**src/rtl/muldiv_seq_pkg.sv**
```systemverilog
// Shared encodings for the HI/LO multiply/divide unit: op codes, FSM states and helpers.
// Also carries the execute-stage aluop type that sits alongside the mult/div codes.
package muldiv_seq_pkg;

   typedef enum logic [3:0] {
      ALUOP_ADD = 4'd0,
      ALUOP_SUB = 4'd1,
      ALUOP_AND = 4'd2,
      ALUOP_OR  = 4'd3,
      ALUOP_XOR = 4'd4,
      ALUOP_SLT = 4'd5,
      ALUOP_MFHI = 4'd6,
      ALUOP_MFLO = 4'd7
   } aluop_e;

   localparam logic [1:0] MULDIV_OP_MULT  = 2'b00;
   localparam logic [1:0] MULDIV_OP_MULTU = 2'b01;
   localparam logic [1:0] MULDIV_OP_DIV   = 2'b10;
   localparam logic [1:0] MULDIV_OP_DIVU  = 2'b11;

   typedef enum logic [1:0] {
      MULDIV_ST_IDLE = 2'd0,
      MULDIV_ST_CALC = 2'd1,
      MULDIV_ST_FIN  = 2'd2
   } muldiv_st_e;

   localparam int MULDIV_ITERS = 32;

   function automatic logic op_is_div(input logic [1:0] op);
      return op[1];
   endfunction

   function automatic logic op_is_signed(input logic [1:0] op);
      return ~op[0];
   endfunction

   function automatic logic [31:0] mag32(input logic [31:0] v, input logic sgn);
      return (sgn && v[31]) ? -v : v;
   endfunction

endpackage

```
**src/rtl/muldiv_seq_if.sv**
```systemverilog
// Issue/MTHI/MTLO bus between the pipeline and the mult/div unit.
interface muldiv_seq_if;
   logic        start;
   logic [1:0]  op;
   logic [31:0] src_a;
   logic [31:0] src_b;
   logic        flush;
   logic        mthi_we;
   logic        mtlo_we;
   logic [31:0] wdata;
   logic        busy;
   logic        done;
   logic [31:0] hi_data;
   logic [31:0] lo_data;

   modport master (
      output start, op, src_a, src_b, flush, mthi_we, mtlo_we, wdata,
      input  busy, done, hi_data, lo_data
   );

   modport slave (
      input  start, op, src_a, src_b, flush, mthi_we, mtlo_we, wdata,
      output busy, done, hi_data, lo_data
   );
endinterface

```
**src/rtl/muldiv_step.sv**
```systemverilog
// One radix-2 iteration on magnitudes: shift-add multiply or restoring divide.
module muldiv_step (
   input  logic        i_is_div,
   input  logic [32:0] i_acc,
   input  logic [31:0] i_q,
   input  logic [31:0] i_b,
   output logic [32:0] o_acc,
   output logic [31:0] o_q
);
   logic [32:0] w_sum;
   logic [32:0] w_shifted;
   logic [33:0] w_diff;

   always_comb begin
      w_sum     = i_acc + (i_q[0] ? {1'b0, i_b} : 33'd0);
      w_shifted = {i_acc[31:0], i_q[31]};
      w_diff    = {1'b0, w_shifted} - {2'b00, i_b};
      if (i_is_div) begin
         // Borrow clear means the divisor fits: keep the difference, quotient bit 1.
         if (!w_diff[33]) begin
            o_acc = w_diff[32:0];
            o_q   = {i_q[30:0], 1'b1};
         end else begin
            o_acc = w_shifted;
            o_q   = {i_q[30:0], 1'b0};
         end
      end else begin
         o_acc = {1'b0, w_sum[32:1]};
         o_q   = {w_sum[0], i_q[31:1]};
      end
   end
endmodule

```
**src/rtl/muldiv_seq.sv**
```systemverilog
// Sequential MULT/MULTU/DIV/DIVU unit owning HI/LO; 33-cycle iterative path.
// Define MULDIV_FAST_MULT_EN for single-cycle multiplies (divides stay iterative).
module muldiv_seq
   import muldiv_seq_pkg::*;
(
   input  logic         clk,
   input  logic         rst_n,
   muldiv_seq_if.slave  bus
);
   muldiv_st_e  r_state;
   muldiv_st_e  w_state_next;
   logic [4:0]  r_cnt;
   logic [1:0]  r_op;
   logic [31:0] r_a;
   logic [31:0] r_b;
   logic [32:0] r_acc;
   logic [31:0] r_q;
   logic [31:0] r_hi;
   logic [31:0] r_lo;
   logic        r_done;
   logic        w_accept;
   logic        w_finish;
   logic [32:0] w_step_acc;
   logic [31:0] w_step_q;
   logic [31:0] w_res_hi;
   logic [31:0] w_res_lo;
   logic [63:0] w_prod;
   logic        w_sgn;
   logic        w_neg_q;
`ifdef MULDIV_FAST_MULT_EN
   logic [63:0] w_fast_prod;
   logic        w_in_sgn;

   always_comb begin
      w_in_sgn    = op_is_signed(bus.op);
      w_fast_prod = {{32{w_in_sgn & bus.src_a[31]}}, bus.src_a}
                  * {{32{w_in_sgn & bus.src_b[31]}}, bus.src_b};
   end
`endif

   muldiv_step u_step (
      .i_is_div (op_is_div(r_op)),
      .i_acc    (r_acc),
      .i_q      (r_q),
      .i_b      (mag32(r_b, op_is_signed(r_op))),
      .o_acc    (w_step_acc),
      .o_q      (w_step_q)
   );

   always_ff @(posedge clk or negedge rst_n) begin
      if (!rst_n) r_state <= MULDIV_ST_IDLE;
      else        r_state <= w_state_next;
   end

   always_comb begin
      w_state_next = r_state;
      w_accept     = 1'b0;
      w_finish     = 1'b0;
      case (r_state)
         MULDIV_ST_IDLE: begin
            if (bus.start && !bus.flush) begin
               w_accept = 1'b1;
`ifdef MULDIV_FAST_MULT_EN
               w_state_next = op_is_div(bus.op) ? MULDIV_ST_CALC : MULDIV_ST_FIN;
`else
               w_state_next = MULDIV_ST_CALC;
`endif
            end
         end
         MULDIV_ST_CALC: begin
            if (bus.flush)
               w_state_next = MULDIV_ST_IDLE;
            else if (r_cnt == 5'(MULDIV_ITERS - 1))
               w_state_next = MULDIV_ST_FIN;
         end
         MULDIV_ST_FIN: begin
            w_state_next = MULDIV_ST_IDLE;
            w_finish     = !bus.flush;
         end
         default: w_state_next = MULDIV_ST_IDLE;
      endcase
   end

   // Sign fixup: iterations run on magnitudes, signs are restored here.
   always_comb begin
      w_sgn   = op_is_signed(r_op);
      w_neg_q = w_sgn && (r_a[31] ^ r_b[31]);
      w_prod  = {r_acc[31:0], r_q};
      if (op_is_div(r_op)) begin
         if (r_b == 32'd0) begin
            w_res_hi = r_a;
            w_res_lo = 32'hFFFF_FFFF;
         end else begin
            w_res_lo = w_neg_q ? -r_q : r_q;
            w_res_hi = (w_sgn && r_a[31]) ? -r_acc[31:0] : r_acc[31:0];
         end
      end else begin
`ifdef MULDIV_FAST_MULT_EN
         {w_res_hi, w_res_lo} = w_prod;
`else
         {w_res_hi, w_res_lo} = w_neg_q ? -w_prod : w_prod;
`endif
      end
   end

   always_ff @(posedge clk or negedge rst_n) begin
      if (!rst_n) begin
         r_cnt  <= 5'd0;
         r_op   <= 2'b00;
         r_a    <= 32'd0;
         r_b    <= 32'd0;
         r_acc  <= 33'd0;
         r_q    <= 32'd0;
         r_hi   <= 32'd0;
         r_lo   <= 32'd0;
         r_done <= 1'b0;
      end else begin
         r_done <= w_finish;
         if (w_accept) begin
            r_op  <= bus.op;
            r_a   <= bus.src_a;
            r_b   <= bus.src_b;
            r_cnt <= 5'd0;
            r_acc <= 33'd0;
            r_q   <= mag32(bus.src_a, op_is_signed(bus.op));
`ifdef MULDIV_FAST_MULT_EN
            if (!op_is_div(bus.op)) begin
               r_acc <= {1'b0, w_fast_prod[63:32]};
               r_q   <= w_fast_prod[31:0];
            end
`endif
         end
         if (r_state == MULDIV_ST_CALC) begin
            r_acc <= w_step_acc;
            r_q   <= w_step_q;
            r_cnt <= r_cnt + 5'd1;
         end
         if (r_state == MULDIV_ST_IDLE) begin
            if (bus.mthi_we) r_hi <= bus.wdata;
            if (bus.mtlo_we) r_lo <= bus.wdata;
         end
         if (w_finish) begin
            r_hi <= w_res_hi;
            r_lo <= w_res_lo;
         end
      end
   end

   assign bus.busy    = (r_state != MULDIV_ST_IDLE);
   assign bus.done    = r_done;
   assign bus.hi_data = r_hi;
   assign bus.lo_data = r_lo;
endmodule

```
**src/flat_wrapper.sv**
```systemverilog
// flat-port wrapper written by rule: the top's interface ports become plain ports
module muldiv_seq_flat import muldiv_seq_pkg::*;
  (clk, rst_n, bus_start, bus_op, bus_src_a, bus_src_b, bus_flush, bus_mthi_we, bus_mtlo_we, bus_wdata, bus_busy, bus_done, bus_hi_data, bus_lo_data);
  muldiv_seq_if bus_i ();
  input  logic clk;
  input  logic rst_n;
  input wire logic [$bits(bus_i.start)-1:0] bus_start;
  input wire logic [$bits(bus_i.op)-1:0] bus_op;
  input wire logic [$bits(bus_i.src_a)-1:0] bus_src_a;
  input wire logic [$bits(bus_i.src_b)-1:0] bus_src_b;
  input wire logic [$bits(bus_i.flush)-1:0] bus_flush;
  input wire logic [$bits(bus_i.mthi_we)-1:0] bus_mthi_we;
  input wire logic [$bits(bus_i.mtlo_we)-1:0] bus_mtlo_we;
  input wire logic [$bits(bus_i.wdata)-1:0] bus_wdata;
  output wire logic [$bits(bus_i.busy)-1:0] bus_busy;
  output wire logic [$bits(bus_i.done)-1:0] bus_done;
  output wire logic [$bits(bus_i.hi_data)-1:0] bus_hi_data;
  output wire logic [$bits(bus_i.lo_data)-1:0] bus_lo_data;
  assign bus_i.start = bus_start;
  assign bus_i.op = bus_op;
  assign bus_i.src_a = bus_src_a;
  assign bus_i.src_b = bus_src_b;
  assign bus_i.flush = bus_flush;
  assign bus_i.mthi_we = bus_mthi_we;
  assign bus_i.mtlo_we = bus_mtlo_we;
  assign bus_i.wdata = bus_wdata;
  assign bus_busy = bus_i.busy;
  assign bus_done = bus_i.done;
  assign bus_hi_data = bus_i.hi_data;
  assign bus_lo_data = bus_i.lo_data;
  muldiv_seq u_core (.clk(clk), .rst_n(rst_n), .bus(bus_i));
endmodule
```
**config.mk**
```make
export PLATFORM = ihp-sg13g2
export DESIGN_NAME = muldiv_seq_flat
export DESIGN_NICKNAME = d
export VERILOG_FILES = /design/src/rtl/muldiv_seq_pkg.sv /design/src/rtl/muldiv_seq_if.sv /design/src/rtl/muldiv_step.sv /design/src/rtl/muldiv_seq.sv /design/src/flat_wrapper.sv
export SDC_FILE = /design/constraint.sdc
export NUM_CORES = 1
export LEC_CHECK = 0
export BUFFER_PORTS_ARGS = -buffer_cell sg13g2_buf_2
export CORE_MARGIN = 24
export CORE_UTILIZATION = 35
export CTS_BUF_LIST = sg13g2_buf_4 sg13g2_buf_8
export DETAILED_ROUTE_END_ITERATION = 10
export PLACE_DENSITY = 0.59
export SYNTH_ARGS = -nofsm -noshare
export SYNTH_HDL_FRONTEND = slang
export SYNTH_HIERARCHICAL = 1
export SYNTH_SLANG_ARGS = --single-unit
```
**constraint.sdc**
```tcl
create_clock -name clk -period 10.25 [get_ports clk]
set_input_delay 2.05 -clock clk [delete_from_list [all_inputs] [get_ports clk]]
set_output_delay 2.05 -clock clk [all_outputs]
set_load 0.03 [all_outputs]
```
==> run_results.csv, run 1 <==
group,metric,value,unit
synthesis,ys.flop_type,"dfrbpq_1",
floorplanning,ios,170,
detailed_routing,routed_wl,85.4,mm
pwr,seq_power_share,38.5,%
clock_network,cts.sinks,203,
final_layout,layout.cell_area.non_filler,33700,um^2
setup_path,crit_type,"register to register",
setup_path,critical_path.top_delay_family,"simple AND/OR/NAND/NOR gates",
run_status,status,"finished, final reports clean",
sta,worst_clock_skew,0.0190,ns
synthesis,synth_simple_gate_area_share,23.5,%
pwr,p_sw_share,40.7,%
synthesis,synth-compound-area-share,18.5,%
detailed_routing,viasPerCell,6.74,
synthesis,synth_top_area_share,31.4,%
placement,dpl-instance-area,32800,um^2
global_routing,overflow,0,
sta,tightest_slew,0.473,ns
clock_network,cts_hold_buffers,0,
placement,hpwl,71.4,mm
setup_path,path_max_fanout,8,
run,maxCapViolCount,0,
final_layout,nNetsFinal,2672,
clock_network,cts_tree,"built",
setup_path,startpoint_type,"register",
sta,fin_crit,4.62,ns
setup_path,cp_num_buf_inv,6,
synthesis,synthesis.area,31600,um^2
detailed_routing,vias,17338,
pwr,p_int,2.36,mW
sta,maxSlewViolCount,0,
synthesis,synth_xor_area_share,11.6,%
setup_path,slowest_delay,0.34,ns
pwr,p_clk_share,11.7,%
sta,period_share,45.0,%
floorplanning,die_y,349,um
clock_network,clk_latency,0.31,ns
synthesis,synth_top_area_cell,"dfrbpq_1",
setup_path,cp-end-kind,"register",
synthesis,yosysMostFrequentCell,"o21ai_1",
synthesis,synth_commonest_cells,"o21ai_1, nor2_1, nand2_1, dfrbpq_1, xnor2_1",
detailed_routing,initialDrtViolationCount,1065,
sta,slew_headroom,81.1,%
synthesis,synthTopCellsByArea,"dfrbpq_1, o21ai_1, xnor2_1, mux2_1, nor2_1",
pwr,power_leakage,3560,nW
detailed_routing,firstDrtPassIters,4,
placement,place.gp.congestion,0.565,
global_routing,grt_pass1_wl,126,mm
placement,io_buffers,169,
pwr,peakVddDrop,0.00314,V
final_layout,drive_above_1_share,9.33,%
synthesis,synth_comb_area_leader,"simple AND/OR/NAND/NOR gates",
clock_network,clock_path_buffers,3,
synthesis,ys_ff_latch,203,
synthesis,yosysSeqAreaShare,31.4,%
clock_network,cts_inserted_buffers,32,
sta,fmax,217,MHz
global_routing,grt_max_degree,9,
synthesis,synth_nets,2439,
setup_path,crit_slowest_cell,"nor4_2",
floorplanning,core_area,88600,um^2
sta,hold_violations,0,
placement,dp_slack,5.68,ns
synthesis,synth_area_per_cell,13.5,um^2
synthesis,synth.area.mux_share,6.25,%
floorplanning,std_cell_rows,78,
global_routing,grt_pass1_vias,17383,
sta,fin_tns_setup,0,ns
floorplanning,dieArea,122000,um^2
pwr,pwr-share-comb,49.8,%
clock_network,clkTransAtPathRegs,0.03,ns
synthesis,ys_warn_count,5,
synthesis,yosysUniqueCellTypes,37,
global_routing,grt_usage,8.93,%
detailed_routing,wire_per_inst,33.2,um
sta,fin_ws,5.63,ns
final_layout,post-route-util,38.0,%
worst_hold_path,min_path_type,"register to register",
setup_path,crit_required,10.42,ns
clock_network,root_buffer,"buf_8",
clock_network,cts-htree-levels,2,
pwr,power_density,118,nW/um^2
setup_path,crit_arrival,4.79,ns
synthesis,syn_inst,2335,
clock_network,cts_resized,0,
detailed_routing,final_antenna_net_count,0,
floorplanning,die_w,349,um
pwr,power,3.98,mW
sta,setup_violations,0,
global_routing,antenna_found_initial,0,
clock_network,post-cts-setup-buffers,0,
pwr,p_sw,1.62,mW
floorplanning,taps,0,
final_layout,n_antenna_cell,0,
sta,drv_fanout,0,
detailed_routing,drc_errors,0,
sta,grt_setup_unrepaired,"no",
setup_path,path_common_cell,"a21oi_1",
final_layout,area_delta_synth_final,6.43,%
floorplanning,start_util,35.7,%
worst register-to-register path: stages, from the launching register on:
cell and delay (ns):
dfrbpq_1 0.22, or4_1 0.28, nor4_1 0.25, nand3b_1 0.24
inv_1 0.09, a21o_1 0.13, xnor2_1 0.25, inv_1 0.14
a221oi_1 0.18, a21oi_1 0.09, a21oi_1 0.11, nand4_1 0.20
nand3b_1 0.16, a21oi_1 0.14, nor4_2 0.34, a221oi_1 0.16
o21ai_1 0.26, nand3_1 0.22, nand2_2 0.12, buf_1 0.17
buf_1 0.15, buf_1 0.18, nor3_1 0.10, xnor2_1 0.10
a21oi_1 0.09, inv_1 0.05, o21ai_1 0.08
sequential cells by signal, summed over array words and instances, names as in the netlist:
register	cells
u_core/bus.hi_data	32
u_core/r_state	2
u_core/r_b	32
u_core/bus.done	1
u_core/r_cnt	5
u_core/bus.lo_data	32
u_core/r_a	32
u_core/r_op	2
u_core/r_q	32
u_core/r_acc	33
logic make-up (layout without fill, tap and decap cells):
group                     count (synthesis)  count (layout)
xor gates and xnor gates                253             253
AOI/OAI and AO/OA                       593             593
muxes                                   109             109
buffers and inverters                   329             567
DFF                                     203             203
and+or+nand+nor                         848             848
routing by layer:
| layer | wire length (um) | GRT usage [%] |
|---|---|---|
| Metal5 | 41 | 0 |
| Metal4 | 2990 | 0.256 |
| Metal3 | 44000 | 16.5 |
| Metal2 | 38400 | 19.2 |
cell usage in the layout (no fill, tap or decap), types with 34 or more instances in the layout:
cell type / count
dfrbpq_1: 203
o21ai_1: 288
nor4_1: 35
and2_1: 49
mux2_1: 109
buf_2: 169
buf_8: 34
nand2_1: 205
nand2b_1: 68
a221oi_1: 44
nor2_1: 206
a22oi_1: 84
buf_1: 249
nand3_1: 92
a21oi_1: 157
xor2_1: 86
xnor2_1: 167
inv_1: 104
nor3_1: 48
worst paths after layout:
path,start,end,slack [ns],depth (start not counted)
setup / recovery,u_core/r_b[1],u_core/r_acc[13],5.63,26
hold / removal,u_core/r_a[30],u_core/r_a[30],0.31,2
setup reg to reg,u_core/r_b[1],u_core/r_acc[13],5.63,26
hold reg to reg,u_core/r_a[30],u_core/r_a[30],0.31,2
max in group asynchronous,rst_n,u_core/r_q[26],6.84,7
min in group asynchronous,rst_n,u_core/bus.hi_data[14],1.97,1
metrics by stage:
stage / hold WS, ns / cells
floorplan: 0.260 / 2335
global placement: 0.289 / 2534
detailed placement: 0.289 / 2534
CTS: 0.299 / 2573
global route: 0.307 / 2573
finish: 0.305 / 2573
final cells by class:
cell class | count | area, um^2
fillers | 5798 | 54900
multi-input cells | 1803 | 18900
flip-flops and latches | 203 | 9940
repair buffers | 418 | 3340
clock buffers | 34 | 802
inverters | 110 | 610
clock inverters | 5 | 36.3
power groups by stage:
stage	logic, mW	clock network, mW	registers, mW
2_1_floorplan	1.53	0	1.48
3_3_place_gp	1.93	0	1.53
3_5_place_dp	1.95	0	1.54
4_1_cts	1.95	0.465	1.53
5_1_grt	2.18	0.494	1.56
6_report	1.98	0.468	1.53
No activity file was read; power rests on OpenSTA's default activity.
==> inputs of run 2 (changes only) <==
clock period = 4.4 ns   (was 10.25 ns; I/O delays follow)
==> run 2 against run 1 <==
Power increased by 130%. Final cell count increased by 0.47%. Wire length is 1.6% lower. Non-clock buffer count increased by 13. Via count fell by 0.87%. Clock power up 140%. Count of clock-buffer cells in the layout is 3 higher. Register-to-register slack got worse by 5.3 ns. Sequential cell count did not move. Worst hold slack worse by 0.0095 ns. Die area unchanged. Largest cell class unchanged. Highest routed layer unchanged.
==> run_results.csv, run 2 (synthesized netlist as in run 1, its figures left out) <==
group,metric,value,unit
run_status,status,"finished, final reports clean",
clock_network,clkTransAtPathRegs,0.03,ns
sta,fin_tns_setup,0,ns
final_layout,drive_above_1_share,9.40,%
floorplanning,ios,170,
final_layout,area_delta_synth_final,6.96,%
final_layout,n_antenna_cell,0,
sta,hold_violations,0,
pwr,p_sw_share,40.1,%
clock_network,cts.sinks,203,
floorplanning,dieArea,122000,um^2
clock_network,cts_hold_buffers,0,
floorplanning,std_cell_rows,78,
pwr,p_sw,3.72,mW
clock_network,cts-htree-levels,2,
pwr,pwr-share-comb,49.6,%
floorplanning,core_area,88600,um^2
pwr,peakVddDrop,0.0139,V
clock_network,clk_latency,0.30,ns
sta,worst_clock_skew,0.0107,ns
final_layout,nNetsFinal,2685,
worst_hold_path,min_path_type,"register to register",
sta,setup_violations,0,
pwr,power_leakage,3550,nW
setup_path,startpoint_type,"register",
sta,period_share,92.3,%
sta,holdWs,0.296,ns
clock_network,clock_path_buffers,3,
pwr,p_clk_share,12.0,%
global_routing,overflow,0,
final_layout,layout.cells.non_filler,2585,
detailed_routing,initialDrtViolationCount,987,
detailed_routing,drc_errors,0,
sta,tightest_slew,0.556,ns
detailed_routing,routed_wl,84.1,mm
final_layout,largest_register_ff_count,33,
final_layout,final_common_cell,"o21ai_1",
placement,hpwl,70.2,mm
global_routing,grt_usage,8.76,%
detailed_routing,wire_per_inst,32.5,um
final_layout,largest_register,"u_core/r_acc",
sta,fin_ws,0.337,ns
sta,fmax,246,MHz
sta,fin_crit,4.06,ns
floorplanning,start_util,35.7,%
final_layout,fill_cells,5796,
floorplanning,die_y,349,um
global_routing,grt_pass1_vias,17322,
pwr,power_density,274,nW/um^2
global_routing,antenna_found_initial,0,
placement,dp.cells,2541,
clock_network,cts_tree,"built",
floorplanning,die_w,349,um
pwr,seq_power_share,38.3,%
sta,slew_headroom,77.8,%
setup_path,path_max_fanout,8,
setup_path,crit_type,"register to register",
detailed_routing,final_antenna_net_count,0,
detailed_routing,firstDrtPassIters,7,
pwr,p_int,5.56,mW
placement,dp_slack,0.159,ns
setup_path,crit_arrival,4.23,ns
placement,place.gp.congestion,0.560,
detailed_routing,viasPerCell,6.65,
detailed_routing,vias,17187,
placement,io_buffers,169,
run,maxCapViolCount,0,
setup_path,cp-end-kind,"register",
clock_network,cts_inserted_buffers,32,
floorplanning,taps,0,
global_routing,grt_pass1_wl,124,mm
global_routing,grt_max_degree,9,
sta,drv_fanout,0,
setup_path,crit_required,4.56,ns
clock_network,root_buffer,"buf_8",
sta,maxSlewViolCount,0,
final_layout,most-common-layout-cells,"o21ai_1, buf_1, nor2_1",
pwr,power,9.28,mW
## run 2: cell count changes in the layout (fill, tap and decap cells not counted), sizes merged
cell / previous run / this run
buf: 452 / 468
inv: 115 / 111
## run 2: power groups by stage
stage	Clock, mW	Sequential, mW	Combinational, mW
detailed placement	0	3.58	4.52
floorplan	0	3.45	3.56
CTS	1.12	3.56	4.54
global route	1.19	3.62	5.07
finish	1.12	3.56	4.61
global placement	0	3.58	4.46
## run 2: area by class of cell
class / count / area (um^2) / area share, %
timing repair buffer: 431 / 3450 / 10.2
clock buffer: 37 / 873 / 2.58
inverter: 110 / 610 / 1.80
sequential: 203 / 9940 / 29.4
multi-input combinational: 1803 / 19000 / 56.0
clock inverter: 1 / 5.44 / 0.0161
## run 2: metal layers
| metal | GRT usage (%) | wire [um] | vias up |
|---|---|---|---|
| Metal4 | 0.336 | 3100 | 2 |
| Metal1 | - | - | 8656 |
| Metal3 | 16.2 | 43300 | 446 |
| Metal2 | 18.7 | 37700 | 8083 |
| Metal5 | 0 | 6 | - |
## run 2: worst max-delay path: stages, from the launching register on
cell and delay, ns:
dfrbpq_1 0.22, or4_1 0.29, nor4_2 0.17, nand3b_1 0.19, buf_1 0.11, o21ai_1 0.09, xnor2_1 0.21, nand2b_1 0.14
a221oi_1 0.16, a21oi_1 0.08, a21oi_1 0.11, nand4_1 0.20, nand3b_1 0.18, a21oi_1 0.15, nor4_2 0.33, a221oi_1 0.15
o21ai_1 0.14, buf_4 0.15, nand3_1 0.11, nand2_2 0.15, buf_2 0.15, nor2_1 0.07, xnor2_1 0.10, a221oi_1 0.16
inv_1 0.06, o21ai_1 0.08
## run 2: repair_timing
| action | in CTS | in global routing |
|---|---|---|
| setup buffers | 0 | 6 |
| hold endpoints to repair | 0 | 0 |
| gates resized for setup | 0 | 2 |
| endpoints found under the setup margin | 0 | 32 |
## run 2: worst paths after layout
check	to	cells after the start	slack, ns	startpoint
hold reg to reg	u_core/r_a[30]	2	0.30	u_core/r_a[30]
hold / removal	u_core/r_a[30]	2	0.30	u_core/r_a[30]
min in group asynchronous	u_core/bus.hi_data[15]	1	0.85	rst_n
max in group asynchronous	u_core/r_q[3]	6	2.36	rst_n
setup / recovery	u_core/r_acc[30]	25	0.34	u_core/r_b[1]
setup reg to reg	u_core/r_acc[30]	25	0.34	u_core/r_b[1]
## run 2: through the flow
step                      cell area [um^2]  utilization, %
after floorplan                      31600               -
after global placement               32900            37.1
after detailed placement             32900            37.1
after CTS                            33800            38.1
after global routing                 33800            38.2
final                                33800            38.2
==> inputs of run 3 (changes only) <==
CORE_UTILIZATION = 55   (was 35)
PLACE_DENSITY = 0.83   (was 0.59)
==> run 3 against run 2 <==
Core utilization is 22 points higher. Clock skew is 0.00081 ns higher. Critical path type unchanged. Largest power group unchanged. Global-route usage is 3.5 points higher. Critical endpoint is now u_core/r_acc[9].
==> run_results.csv, run 3 (synthesized netlist as in run 1, its figures left out) <==
group,metric,value,unit
sta,hold_violations,0,
final_layout,drive_above_1_share,9.41,%
final_layout,post-route-util,60.1,%
setup_path,cp-end-kind,"register",
detailed_routing,maxUsedRoutingLayer,"Metal5",
pwr,peakVddDrop,0.00620,V
placement,dp_slack,0.172,ns
sta,worst_clock_skew,0.0115,ns
global_routing,grt_pass1_vias,17185,
floorplanning,die_w,288,um
floorplanning,dieArea,82800,um^2
detailed_routing,wl_metal4,5.70,mm
floorplanning,die_y,288,um
setup_path,crit_slowest_cell,"nor4_2",
clock_network,cts_tree,"built",
global_routing,grt_max_degree,9,
clock_network,cts-htree-levels,2,
global_routing,overflow,0,
worst_hold_path,min_path_type,"register to register",
final_layout,layout.cell_area.non_filler,33800,um^2
sta,holdWs,0.319,ns
final_layout,largest_register,"u_core/r_acc",
clock_network,clkTransAtPathRegs,0.03,ns
sta,drv_fanout,0,
detailed_routing,vias,18181,
detailed_routing,firstDrtPassIters,5,
setup_path,startpoint_type,"register",
floorplanning,core_area,56100,um^2
detailed_routing,wl_metal2,35.1,mm
run_status,status,"finished, final reports clean",
final_layout,most-common-layout-cells,"o21ai_1, buf_1, nor2_1",
final_layout,nNetsFinal,2681,
clock_network,cts_hold_buffers,0,
sta,fin_tns_setup,0,ns
sta,fmax,245,MHz
sta,setup_violations,0,
sta,fin_ws,0.315,ns
run,maxCapViolCount,0,
sta,slew_headroom,78.5,%
detailed_routing,initialDrtViolationCount,1785,
detailed_routing,wire_per_inst,31.2,um
setup_path,crit_required,4.55,ns
final_layout,area_delta_synth_final,6.71,%
global_routing,grt_usage,12.3,%
clock_network,root_buffer,"buf_8",
pwr,power_density,274,nW/um^2
setup_path,path_common_cell,"a21oi_1",
placement,dpl-instance-area,32900,um^2
floorplanning,std_cell_rows,62,
final_layout,largest_register_ff_count,33,
clock_network,clock_path_buffers,3,
pwr,power_leakage,1570,nW
setup_path,crit_type,"register to register",
global_routing,antenna_found_initial,0,
global_routing,grt_pass1_wl,120,mm
final_layout,final_common_cell,"o21ai_1",
placement,dp.cells,2538,
detailed_routing,drc_errors,0,
floorplanning,taps,0,
detailed_routing,final_antenna_net_count,0,
final_layout,layout.cells.non_filler,2581,
setup_path,crit_arrival,4.23,ns
detailed_routing,routed_wl,80.6,mm
clock_network,cts.sinks,203,
floorplanning,ios,170,
placement,io_buffers,169,
setup_path,path_max_fanout,8,
sta,fin_crit,4.08,ns
pwr,power,9.26,mW
detailed_routing,viasPerCell,7.04,
placement,hpwl,66.3,mm
sta,maxSlewViolCount,0,
sta,tightest_slew,0.538,ns
final_layout,n_antenna_cell,0,
detailed_routing,dr_wl_metal3,39.1,mm
placement,place.gp.congestion,0.552,
sta,period_share,92.8,%
clock_network,clk_latency,0.28,ns
setup_path,slowest_delay,0.32,ns
clock_network,cts_inserted_buffers,31,
floorplanning,start_util,56.4,%
==> run 3: cell types whose count changed in the layout (fill, tap and decap cells not counted) <==
cell   change
inv_2      +1
buf_2      +2
inv_1      +2
buf_1      -6
buf_8      -3
==> run 3: timing repair <==
action,4_1_cts,5_1_grt
gates resized for setup,0,2
setup buffers,0,6
endpoints found under the hold margin,0,0
setup endpoints to repair,0,32
==> run 3: worst max-delay path: cells and delay by family (launching register included) <==
kind,cells,cell delay [ns]
AOI/OAI and AO/OA,9,1.08
xor gates and xnor gates,2,0.30
buffers and inverters,4,0.49
DFF,1,0.23
and+or+nand+nor,10,1.85
==> run 3: metal layers <==
metal | GRT usage (%) | up-vias
Metal3 | 21.5 | 1030
Metal4 | 0.713 | 57
Metal5 | 0.171 | -
Metal2 | 27.2 | 8436
Metal1 | - | 8658
==> run 3: report_power, final <==
group	switching, mW	total [mW]	internal (mW)
Combinational	2.82	4.65	1.82
Sequential	0.460	3.57	3.11
Clock	0.481	1.04	0.555
==> run 3: area by class of cell <==
| cell class | instances | area [um^2] |
|---|---|---|
| Sequential cell | 203 | 9940 |
| Clock buffer | 33 | 778 |
| Inverter | 110 | 610 |
| Fill cell | 3028 | 22400 |
| Clock inverter | 4 | 23.6 |
| Multi-Input combinational cell | 1803 | 19000 |
| Timing Repair Buffer | 428 | 3440 |
==> run 3: worst paths after layout <==
path                             startpoint                      to  slack (ns)  cells past startpoint
max in group asynchronous             rst_n  u_core/bus.hi_data[31]        2.27                      6
min in group asynchronous             rst_n           u_core/r_a[5]        0.87                      1
setup / recovery              u_core/r_b[1]         u_core/r_acc[9]        0.32                     25
hold reg to reg            u_core/r_acc[32]        u_core/r_acc[32]        0.32                      2
setup reg to reg              u_core/r_b[1]         u_core/r_acc[9]        0.32                     25
hold / removal             u_core/r_acc[32]        u_core/r_acc[32]        0.32                      2
